File: config.mk
export PLATFORM = ihp-sg13g2
export DESIGN_NAME = alu_retry_controller_flat
export DESIGN_NICKNAME = d
export VERILOG_FILES = /design/src/rtl/alu_retry_if.sv /design/src/rtl/alu_retry_controller.sv /design/src/flat_wrapper.sv
export SDC_FILE = /design/constraint.sdc
export NUM_CORES = 1
export LEC_CHECK = 0
export BUFFER_PORTS_ARGS = -buffer_cell sg13g2_buf_1
export CAP_MARGIN = 10
export CORE_ASPECT_RATIO = 2
export CORE_MARGIN = 35
export CORE_UTILIZATION = 52
export DETAILED_ROUTE_END_ITERATION = 16
export PLACE_DENSITY = 0.79
export SLEW_MARGIN = 30
export SYNTH_ARGS = -nofsm -noshare
export SYNTH_HDL_FRONTEND = slang
export SYNTH_SLANG_ARGS = --single-unit
File: constraint.sdc
create_clock -name clk -period 1.5 [get_ports clk]
set_input_delay 0.15 -clock clk [delete_from_list [all_inputs] [get_ports clk]]
set_output_delay 0.15 -clock clk [all_outputs]
set_load 0.005 [all_outputs]
File: src/rtl/alu_retry_if.sv
// Host-side request/response bundle for alu_retry_controller.
// The master issues ops and consumes responses; the slave is the controller.
interface alu_retry_if #(
  parameter int DATA_W    = 16,
  parameter int MAX_RETRY = 3
);
  localparam int RETRY_W = $clog2(MAX_RETRY + 1);

  logic               in_valid;
  logic               in_ready;
  logic [DATA_W-1:0]  in_a;
  logic [DATA_W-1:0]  in_b;
  logic [3:0]         in_op;

  logic               out_valid;
  logic               out_ready;
  logic [DATA_W-1:0]  out_result;
  logic               out_cout;
  logic               out_zero;
  logic               out_overflow;
  logic               out_fail;
  logic [RETRY_W-1:0] out_retries;

  modport master (
    output in_valid, in_a, in_b, in_op, out_ready,
    input  in_ready, out_valid, out_result, out_cout, out_zero, out_overflow,
           out_fail, out_retries
  );

  modport slave (
    input  in_valid, in_a, in_b, in_op, out_ready,
    output in_ready, out_valid, out_result, out_cout, out_zero, out_overflow,
           out_fail, out_retries
  );
endinterface

File: src/rtl/alu_retry_controller.sv
// Front-end for a fault-checked ALU: issues one op at a time, samples the
// result ALU_LAT edges later and re-issues (after a one-cycle ZERO flush)
// whenever any checker fires, up to MAX_RETRY times. Keeps fault statistics.
module alu_retry_controller #(
  parameter int DATA_W    = 16,
  parameter int ALU_LAT   = 2,
  parameter int MAX_RETRY = 3,
  parameter int CNT_W     = 16
) (
  input  logic              clk,
  input  logic              rst,
  alu_retry_if.slave        host,
  output logic [DATA_W-1:0] alu_a,
  output logic [DATA_W-1:0] alu_b,
  output logic [3:0]        alu_op,
  input  logic [DATA_W-1:0] alu_result,
  input  logic              alu_cout,
  input  logic              alu_zero,
  input  logic              alu_overflow,
  input  logic              alu_parity_err,
  input  logic              alu_residue3_err,
  input  logic              alu_residue5_err,
  input  logic              alu_carry_err,
  input  logic              alu_error,
  output logic [CNT_W-1:0]  cnt_detect,
  output logic [CNT_W-1:0]  cnt_fail,
  output logic [3:0]        err_sticky,
  input  logic              clr_stats
);
  localparam int RETRY_W = $clog2(MAX_RETRY + 1);
  localparam int WAIT_W  = $clog2(ALU_LAT + 1);
  localparam logic [3:0] OP_ZERO = 4'b1011;

  typedef enum logic [1:0] {S_IDLE, S_WAIT, S_FLUSH, S_RESP} state_t;

  state_t              state_q, state_d;
  logic [DATA_W-1:0]   alu_a_q, alu_a_d, alu_b_q, alu_b_d;
  logic [3:0]          alu_op_q, alu_op_d, op_save_q, op_save_d;
  logic [WAIT_W-1:0]   wait_cnt_q, wait_cnt_d;
  logic [RETRY_W-1:0]  retries_q, retries_d;
  logic [DATA_W-1:0]   out_result_q, out_result_d;
  logic                out_cout_q, out_cout_d, out_zero_q, out_zero_d;
  logic                out_ovf_q, out_ovf_d, out_fail_q, out_fail_d;
  logic [CNT_W-1:0]    cnt_detect_q, cnt_detect_d, cnt_fail_q, cnt_fail_d;
  logic [3:0]          err_sticky_q, err_sticky_d;

  logic err, sample, fail_evt;

  assign err    = alu_error | alu_parity_err | alu_residue3_err |
                  alu_residue5_err | alu_carry_err;
  assign sample = (state_q == S_WAIT) && (wait_cnt_q == WAIT_W'(1));

  // Next-state, datapath and statistics update
  always_comb begin
    state_d      = state_q;
    alu_a_d      = alu_a_q;
    alu_b_d      = alu_b_q;
    alu_op_d     = alu_op_q;
    op_save_d    = op_save_q;
    wait_cnt_d   = wait_cnt_q;
    retries_d    = retries_q;
    out_result_d = out_result_q;
    out_cout_d   = out_cout_q;
    out_zero_d   = out_zero_q;
    out_ovf_d    = out_ovf_q;
    out_fail_d   = out_fail_q;
    cnt_detect_d = cnt_detect_q;
    cnt_fail_d   = cnt_fail_q;
    err_sticky_d = err_sticky_q;
    fail_evt     = 1'b0;

    case (state_q)
      S_IDLE: begin
        if (host.in_valid) begin
          alu_a_d    = host.in_a;
          alu_b_d    = host.in_b;
          alu_op_d   = host.in_op;
          op_save_d  = host.in_op;
          wait_cnt_d = WAIT_W'(ALU_LAT);
          retries_d  = '0;
          state_d    = S_WAIT;
        end
      end
      S_WAIT: begin
        if (sample) begin
          out_result_d = alu_result;
          out_cout_d   = alu_cout;
          out_zero_d   = alu_zero;
          out_ovf_d    = alu_overflow;
          if (!err) begin
            out_fail_d = 1'b0;
            state_d    = S_RESP;
          end else if (retries_q < RETRY_W'(MAX_RETRY)) begin
            retries_d = retries_q + RETRY_W'(1);
            alu_op_d  = OP_ZERO;
            state_d   = S_FLUSH;
          end else begin
            out_fail_d = 1'b1;
            fail_evt   = 1'b1;
            state_d    = S_RESP;
          end
        end else begin
          wait_cnt_d = wait_cnt_q - WAIT_W'(1);
        end
      end
      S_FLUSH: begin
        // operands stayed put through the flush; only the opcode comes back
        alu_op_d   = op_save_q;
        wait_cnt_d = WAIT_W'(ALU_LAT);
        state_d    = S_WAIT;
      end
      S_RESP: begin
        if (host.out_ready) state_d = S_IDLE;
      end
      default: state_d = S_IDLE;
    endcase

    if (sample && err) begin
      if (cnt_detect_q != '1) cnt_detect_d = cnt_detect_q + CNT_W'(1);
      // alu_error has no sticky bit of its own
      err_sticky_d = err_sticky_q |
                     {alu_carry_err, alu_residue5_err, alu_residue3_err, alu_parity_err};
    end
    if (fail_evt && (cnt_fail_q != '1)) cnt_fail_d = cnt_fail_q + CNT_W'(1);

    // a clear beats any increment landing on the same edge
    if (clr_stats) begin
      cnt_detect_d = '0;
      cnt_fail_d   = '0;
      err_sticky_d = '0;
    end
  end

  // State and datapath registers, synchronous reset
  always_ff @(posedge clk) begin
    if (rst) begin
      state_q      <= S_IDLE;
      alu_a_q      <= '0;
      alu_b_q      <= '0;
      alu_op_q     <= OP_ZERO;
      op_save_q    <= OP_ZERO;
      wait_cnt_q   <= '0;
      retries_q    <= '0;
      out_result_q <= '0;
      out_cout_q   <= 1'b0;
      out_zero_q   <= 1'b0;
      out_ovf_q    <= 1'b0;
      out_fail_q   <= 1'b0;
      cnt_detect_q <= '0;
      cnt_fail_q   <= '0;
      err_sticky_q <= '0;
    end else begin
      state_q      <= state_d;
      alu_a_q      <= alu_a_d;
      alu_b_q      <= alu_b_d;
      alu_op_q     <= alu_op_d;
      op_save_q    <= op_save_d;
      wait_cnt_q   <= wait_cnt_d;
      retries_q    <= retries_d;
      out_result_q <= out_result_d;
      out_cout_q   <= out_cout_d;
      out_zero_q   <= out_zero_d;
      out_ovf_q    <= out_ovf_d;
      out_fail_q   <= out_fail_d;
      cnt_detect_q <= cnt_detect_d;
      cnt_fail_q   <= cnt_fail_d;
      err_sticky_q <= err_sticky_d;
    end
  end

  assign host.in_ready     = (state_q == S_IDLE) && !rst;
  assign host.out_valid    = (state_q == S_RESP);
  assign host.out_result   = out_result_q;
  assign host.out_cout     = out_cout_q;
  assign host.out_zero     = out_zero_q;
  assign host.out_overflow = out_ovf_q;
  assign host.out_fail     = out_fail_q;
  assign host.out_retries  = retries_q;

  assign alu_a      = alu_a_q;
  assign alu_b      = alu_b_q;
  assign alu_op     = alu_op_q;
  assign cnt_detect = cnt_detect_q;
  assign cnt_fail   = cnt_fail_q;
  assign err_sticky = err_sticky_q;
endmodule
File: src/flat_wrapper.sv
// flat-port wrapper written by rule: the top's interface ports become plain ports
module alu_retry_controller_flat 
#(
  parameter int DATA_W    = 16,
  parameter int ALU_LAT   = 2,
  parameter int MAX_RETRY = 3,
  parameter int CNT_W     = 16
)
  (clk, rst, alu_a, alu_b, alu_op, alu_result, alu_cout, alu_zero, alu_overflow, alu_parity_err, alu_residue3_err, alu_residue5_err, alu_carry_err, alu_error, cnt_detect, cnt_fail, err_sticky, clr_stats, host_in_valid, host_in_a, host_in_b, host_in_op, host_out_ready, host_in_ready, host_out_valid, host_out_result, host_out_cout, host_out_zero, host_out_overflow, host_out_fail, host_out_retries);
  alu_retry_if #(.DATA_W(DATA_W), .MAX_RETRY(MAX_RETRY)) host_i ();
  input  logic clk;
  input  logic rst;
  output logic [DATA_W-1:0] alu_a;
  output logic [DATA_W-1:0] alu_b;
  output logic [3:0] alu_op;
  input  logic [DATA_W-1:0] alu_result;
  input  logic alu_cout;
  input  logic alu_zero;
  input  logic alu_overflow;
  input  logic alu_parity_err;
  input  logic alu_residue3_err;
  input  logic alu_residue5_err;
  input  logic alu_carry_err;
  input  logic alu_error;
  output logic [CNT_W-1:0] cnt_detect;
  output logic [CNT_W-1:0] cnt_fail;
  output logic [3:0] err_sticky;
  input  logic clr_stats;
  input wire logic [$bits(host_i.in_valid)-1:0] host_in_valid;
  input wire logic [$bits(host_i.in_a)-1:0] host_in_a;
  input wire logic [$bits(host_i.in_b)-1:0] host_in_b;
  input wire logic [$bits(host_i.in_op)-1:0] host_in_op;
  input wire logic [$bits(host_i.out_ready)-1:0] host_out_ready;
  output wire logic [$bits(host_i.in_ready)-1:0] host_in_ready;
  output wire logic [$bits(host_i.out_valid)-1:0] host_out_valid;
  output wire logic [$bits(host_i.out_result)-1:0] host_out_result;
  output wire logic [$bits(host_i.out_cout)-1:0] host_out_cout;
  output wire logic [$bits(host_i.out_zero)-1:0] host_out_zero;
  output wire logic [$bits(host_i.out_overflow)-1:0] host_out_overflow;
  output wire logic [$bits(host_i.out_fail)-1:0] host_out_fail;
  output wire logic [$bits(host_i.out_retries)-1:0] host_out_retries;
  assign host_i.in_valid = host_in_valid;
  assign host_i.in_a = host_in_a;
  assign host_i.in_b = host_in_b;
  assign host_i.in_op = host_in_op;
  assign host_i.out_ready = host_out_ready;
  assign host_in_ready = host_i.in_ready;
  assign host_out_valid = host_i.out_valid;
  assign host_out_result = host_i.out_result;
  assign host_out_cout = host_i.out_cout;
  assign host_out_zero = host_i.out_zero;
  assign host_out_overflow = host_i.out_overflow;
  assign host_out_fail = host_i.out_fail;
  assign host_out_retries = host_i.out_retries;
  alu_retry_controller #(.DATA_W(DATA_W), .ALU_LAT(ALU_LAT), .MAX_RETRY(MAX_RETRY), .CNT_W(CNT_W)) u_core (.clk(clk), .rst(rst), .host(host_i), .alu_a(alu_a), .alu_b(alu_b), .alu_op(alu_op), .alu_result(alu_result), .alu_cout(alu_cout), .alu_zero(alu_zero), .alu_overflow(alu_overflow), .alu_parity_err(alu_parity_err), .alu_residue3_err(alu_residue3_err), .alu_residue5_err(alu_residue5_err), .alu_carry_err(alu_carry_err), .alu_error(alu_error), .cnt_detect(cnt_detect), .cnt_fail(cnt_fail), .err_sticky(err_sticky), .clr_stats(clr_stats));
endmodule
==> results.cfg, run 1 <==
[finish]
layout_commonest_cell = buf_1
diodes = 0
area_growth_pct = 31.9
seq_area_mm2 = 0.00500
fin_cells = 830
drive_gt1_share_pct = 3.61
final_cell_mix = buf_1, nand2_1, dfrbpq_1, tiehi, a21oi_1
fill_cells = 773
nets = 887
multi_input_area_mm2 = 0.00342

[die]
die_w_um = 162
die_h_um = 254
core_area_mm2 = 0.0163
row_count = 47
pin_count = 161
start_util_pct = 54.1
taps = 0
dieArea_mm2 = 0.0412

[timing]
fin_skew_ns = 0.00398
drv_fanout = 1
slew_violations = 0
period_share_pct = 91.4
finalSetupViolCount = 0
setup-tns-final_ns = 0
setup_slack_ns = 0.129
hold_viol_final = 0
max_freq_ghz = 0.730
relSlewSlack_pct = 86.9
worst_pin_slew_ns = 0.327
rsz0062_at_grt = no
fin_crit_ns = 1.37

[pwr]
p_int_mw = 5.51
p_comb_share_pct = 5.2
power_mw = 6.54
ir_drop_mv = 11.7
netSwitchingPower_mw = 1.03
seq_power_share_pct = 58.1
p_sw_share_pct = 15.8
clkPwrFrac_pct = 36.7
p_per_area_mw_per_mm2 = 563
leakage_nw = 348

[place]
dp_slack_ns = 0.0141
portBuffers = 160
place_congestion = 0.600
placedCellCount = 798
place_hpwl_um = 18800

[drt]
ant_nets = 0
post-route-drc-count = 0
drt_wl_total_um = 22600
route.vias.total = 4538
drt_iter0_drc = 255
dr.pass1.iters = 4
vias_per_cell = 5.47
wl_per_cell_um = 27.2

[setup_path]
r2r_end = u_core.cnt_detect[14]
end_kind = flip-flop
reg2reg_slack_ns = 0.13
worst_r2r_startpoint = u_core.cnt_detect[0]
arrival_ns = 1.55
cp.required_ns = 1.68
cp_max_fo = 6
cp-start-kind = flip-flop
crit_end = u_core.cnt_detect[14]
critPathKind = flip-flop to flip-flop
crit_start = u_core.cnt_detect[0]
reg2reg_depth = 5

[grt]
use_metal2_pct = 17.4
grt_pass1_vias = 4636
antenna_found_initial = 0
grt_max_degree = 17
grt-ovfl-total = 0
track_usage_pct = 7.34
top_usage_layer = Metal2
grtUsagemetal4_pct = 0
grt_pass1_wl_um = 33400
use_metal3_pct = 12.4

[clocking]
root_buffer = buf_8
cts_tree = done
cts_sinks = 102
ctsLongestPathBuffers = 2
path_clk_slew_ns = 0.03
cts_made_buffers = 17
htreeDepth = 4
ctsResizeCount = 0
worstSkewPairLatency_ns = 0.29

[logic_synthesis]
yosysTopAreaCellShare_pct = 56.7
yosysWarnings = 1
synth.distinct_cells = 33
synthTopCellsByArea = dfrbpq_1, nand2_1, a21oi_1, buf_1, nor2_1
synth_top_cell_by_area = dfrbpq_1
synth_seq_area_share_pct = 56.7
synth_ff_type = dfrbpq_1
syn-instance-count = 527
ys_seq_elements = 102
syn_area_mm2 = 0.00881
avgSynthCellArea_um2 = 16.7

[worst_hold_path]
hold_class = primary input to flip-flop

[flow_run]
maxCapViolCount = 0

[outcome]
status = complete, but fails checks
violations = max-fanout violations
how the worst min path moves through the flow:
stage / from / to / slack [ns] / cells after the start
5_1_grt: alu_result[0] / u_core.host.out_result[0] / 0.003 / 3
2_1_floorplan: host_out_ready / u_core.state_q[0] / 0.24 / 1
4_1_cts: host_in_a[15] / u_core.alu_a[15] / 0.0005 / 3
6_report: host_in_b[14] / u_core.alu_b[14] / 0.02 / 3
3_5_place_dp: u_core.err_sticky[2] / u_core.err_sticky[2] / 0.28 / 2
3_3_place_gp: u_core.err_sticky[2] / u_core.err_sticky[2] / 0.27 / 2
what timing repair did:
| item | in CTS | in global routing |
|---|---|---|
| endpoints found under the hold margin | 0 | 2 |
| setup buffers | 0 | 3 |
| setup endpoints to repair | 0 | 5 |
| hold buffers | 0 | 2 |
routing by layer:
metal	up-vias	wire length, um	share of wire, %
Metal1	2368	-	-
Metal2	2081	11200	50
Metal3	89	10700	48
Metal4	0	578	2.6
Metal5	-	0	0
layout make-up:
cell class,instances,share of cell area [%]
timing repair buffer,213,13.6
clock inverter,10,0.468
multi-input combinational,371,29.4
tie,102,6.37
inverter,15,0.718
sequential,102,43.0
clock buffer,17,6.45
power by group through the flow:
stage	sequential [mW]	combinational (mW)	clock [mW]
finish	3.80	0.341	2.40
global route	3.80	0.385	2.55
CTS	3.80	0.333	2.44
detailed placement	3.83	0.330	0
global placement	3.83	0.321	0
floorplan	3.83	0.180	0
cell usage after synthesis, types with 3 or more instances:
cell type	instances
inv_1	14
nor4_2	5
nor3_1	12
buf_1	33
a21oi_1	84
a221oi_1	8
or3_1	8
a21o_1	3
o21ai_1	19
nor2_1	31
or2_1	11
nand2b_1	3
xor2_1	5
nand3b_1	3
or4_1	3
nor2b_1	6
nor4_1	4
and2_1	7
mux2_1	5
dfrbpq_1	102
nand2_1	117
xnor2_1	5
nand4_1	8
nand3_1	18
cell families (layout without fill, tap and decap cells):
family	after synthesis	after routing	synth area share [%]
flops	102	102	56.7
xor+xnor	10	10	1.65
other cells	1	102	0.0823
simple gates	240	240	23.5
compound gates	116	116	12.6
mux	5	5	1.03
buf+inv	53	255	4.47
critical path, stage by stage, from the launching register on:
cell and delay [ns]:
dfrbpq_1 0.24, nand3_1 0.25, or4_1 0.30, nor4_2 0.23
nand3b_1 0.14, nor2b_1 0.09
flip-flops by register name (all words and copies together), names as in the netlist:
| signal | flops |
|---|---|
| u_core.alu_a | 16 |
| u_core.alu_b | 16 |
| u_core.cnt_detect | 16 |
| u_core.cnt_fail | 16 |
| u_core.host.out_result | 16 |
| u_core.alu_op | 4 |
| u_core.err_sticky | 4 |
| u_core.op_save_q | 4 |
| u_core.host.out_retries | 2 |
| u_core.state_q | 2 |
| u_core.wait_cnt_q | 2 |
| u_core.host.out_cout | 1 |
| u_core.host.out_fail | 1 |
| u_core.host.out_overflow | 1 |
| u_core.host.out_zero | 1 |
metrics by stage:
step	area, um2	util (%)	hold slack, ns
after floorplan	9550	-	0.237
after global placement	10800	66.1	0.270
after detailed placement	10800	66.1	0.276
after CTS	11600	71.0	0.000469
after global routing	11600	71.4	0.00250
final	11600	71.4	0.0211
Power figures use the tool's default switching activity.
==> run 2: changes to the inputs <==
- ABC_AREA: unset -> 1
- CORE_UTILIZATION: 52 -> 53
- PLACE_DENSITY: 0.79 -> 0.8
==> run 2 against run 1 <==
Against the previous run: the run ends with max-fanout violations, negative setup slack unresolved; setup slack lost 0.32 ns; global-route usage grew 0.40 points; clock power grew 3%; design area grew 9.1%; highest routed layer unchanged; clock-buffer cell count grew 5.
==> results.cfg, run 2 <==
[setup_path]
cp_slowest_cell = dfrbpq_2
critPathKind = flip-flop to flip-flop
cp.required_ns = 1.68
slowest_delay_ns = 0.19
worstPathCellList = nand2_2 -> nor3_2 -> nand4_1 -> buf_2 -> nor3_2 -> nand4_1 -> buf_2 -> nor3_2 -> nand3_1 -> buf_2 -> nand2_2 -> inv_8 -> buf_16 -> nor2_2 -> nor2_2
arrival_ns = 1.88
cp-start-kind = flip-flop
end_kind = flip-flop
cp_max_fo = 4

[grt]
grt-ovfl-total = 0
grt_pass1_vias = 4737
track_usage_pct = 7.75
grt_pass1_wl_um = 35000
grt_max_degree = 17
antenna_found_initial = 0

[place]
portBuffers = 160
place_congestion = 0.592
dp_slack_ns = -0.175
placedCellCount = 870
place_hpwl_um = 19100

[flow_run]
maxCapViolCount = 0

[timing]
worst_pin_slew_ns = 0.357
finalSetupViolCount = 29
slew_violations = 0
drv_fanout = 1
max_freq_ghz = 0.591
fin_crit_ns = 1.69
relSlewSlack_pct = 85.8
rsz0062_at_grt = yes
fin_skew_ns = 0.0185
period_share_pct = 113
hold_viol_final = 0
setup_slack_ns = -0.193

[die]
taps = 0
die_h_um = 254
die_w_um = 162
dieArea_mm2 = 0.0412
core_area_mm2 = 0.0166
start_util_pct = 54.1
row_count = 48
pin_count = 161

[pwr]
clkPwrFrac_pct = 36.5
p_comb_share_pct = 6.3
leakage_nw = 328
seq_power_share_pct = 57.2
p_sw_share_pct = 16.7
ir_drop_mv = 6.86
p_per_area_mw_per_mm2 = 533
netSwitchingPower_mw = 1.13
p_int_mw = 5.64

[finish]
area_growth_pct = 40.9
final_cell_mix = buf_1, tiehi, dfrbpq_1
diodes = 0
fin_cells = 944
seq_area_mm2 = 0.00501
multi_input_area_mm2 = 0.00338
nets = 996
drive_gt1_share_pct = 12.2
fill_cells = 714
layout_commonest_cell = buf_1

[clocking]
ctsLongestPathBuffers = 2
root_buffer = buf_8
cts_made_buffers = 17
path_clk_slew_ns = 0.03
cts_tree = done
htreeDepth = 4
worstSkewPairLatency_ns = 0.30
cts_sinks = 102

[logic_synthesis]
synth_seq_area_share_pct = 55.5
synthTopCellsByArea = dfrbpq_1, a21oi_1, o21ai_1, inv_1, nand2_1
avgSynthCellArea_um2 = 15.8
synth.distinct_cells = 27
yosysWarnings = 1
ys_seq_elements = 102
yosysTopAreaCellShare_pct = 55.5
synth_most_common_cell = dfrbpq_1
synth_ff_type = dfrbpq_1
synth_top_cell_by_area = dfrbpq_1
synth.top_cells.by_count = dfrbpq_1, inv_1, a21oi_1, o21ai_1, nand2_1
syn-instance-count = 569
syn_area_mm2 = 0.00900

[drt]
drt_iter0_drc = 371
ant_nets = 0
dr.pass1.iters = 4
post-route-drc-count = 0
drt_wl_total_um = 24200
vias_per_cell = 5.19
wl_per_cell_um = 25.6
route.vias.total = 4895

[outcome]
violations = max-fanout violations, negative setup slack
status = complete, but fails checks

[worst_hold_path]
hold_class = primary input to flip-flop
==> run 2: cell count changes after synthesis, moves of 11 or more <==
| cell | before | now |
|---|---|---|
| or2_1 | 11 | 0 |
| nor2_1 | 31 | 43 |
| nand2_1 | 117 | 56 |
| xnor2_1 | 5 | 22 |
| buf_1 | 33 | 21 |
| inv_1 | 14 | 84 |
| o21ai_1 | 19 | 63 |
| nand3_1 | 18 | 35 |
| nor2_2 | 0 | 15 |
==> run 2: worst paths after layout <==
| path | to | startpoint | slack, ns | cells after the start |
|---|---|---|---|---|
| min | u_core.alu_b[13] | host_in_b[13] | 0.05 | 3 |
| max reg2reg | u_core.cnt_fail[2] | u_core.cnt_fail[1] | -0.19 | 15 |
| min reg2reg | u_core.host.out_result[2] | u_core.host.out_result[2] | 0.28 | 2 |
| max | u_core.cnt_fail[2] | u_core.cnt_fail[1] | -0.19 | 15 |
==> run 2: timing repair <==
| action | 4_1_cts | 5_1_grt |
|---|---|---|
| hold buffers | 0 | 4 |
| endpoints found under the setup margin | 20 | 30 |
| setup buffers | 36 | 7 |
| gates resized for setup | 16 | 40 |
| endpoints found under the hold margin | 0 | 4 |
| pin swaps | 12 | 9 |
==> run 2: cell type report <==
cell class | instances | share of cell area, %
clock inverters | 10 | 0.429
flip-flops and latches | 102 | 39.5
multi-input cells | 351 | 26.7
repair buffers | 271 | 17.5
tie cells | 102 | 5.84
inverters | 86 | 3.86
clock buffers | 22 | 6.19
==> run 2: through the flow <==
stage	util, %	hold slack [ns]	total power, mW	instance area (um2)	TNS (ns)
2_1_floorplan	-	0.267	4.10	9760	-2.79
3_3_place_gp	67.3	0.273	4.28	11200	-0.0770
3_5_place_dp	67.3	0.277	4.30	11200	-1.26
4_1_cts	74.7	0.0332	6.78	12400	-0.771
5_1_grt	76.3	0.000834	6.97	12700	-6.98
6_report	76.3	0.0488	6.76	12700	-3.33
==> run 2: power groups by stage <==
stage | registers (mW) | logic [mW] | clock network (mW)
4_1_cts | 3.87 | 0.404 | 2.50
3_3_place_gp | 3.90 | 0.384 | 0
3_5_place_dp | 3.90 | 0.400 | 0
5_1_grt | 3.88 | 0.483 | 2.61
6_report | 3.87 | 0.426 | 2.47
2_1_floorplan | 3.90 | 0.205 | 0
==> run 2: cell families (layout without fill, tap and decap cells) <==
family / Yosys count / in the layout / synth area share [%]
other: 1 / 102 / 0.0806
buffers and inverters: 115 / 389 / 8.52
xor gates and xnor gates: 22 / 22 / 3.55
and+or+nand+nor: 181 / 181 / 17.3
DFF: 102 / 102 / 55.5
AOI/OAI and AO/OA: 148 / 148 / 15.1
==> run 2: critical path: cells and delay by family, from the launching register on <==
family                 cells  cell delay [ns]
DFF                        1             0.19
buffers and inverters      5             0.46
and+or+nand+nor           10             0.92
==> run 2: metal layers <==
layer | share of wire, % | routed length, um | global-route usage, % | vias up
Metal1 | - | - | - | 2563
Metal2 | 52 | 12500 | 19.4 | 2194
Metal3 | 45 | 11000 | 12.3 | 138
Metal4 | 2.8 | 683 | 0.0214 | 0
Metal5 | 0 | 0 | 0 | -
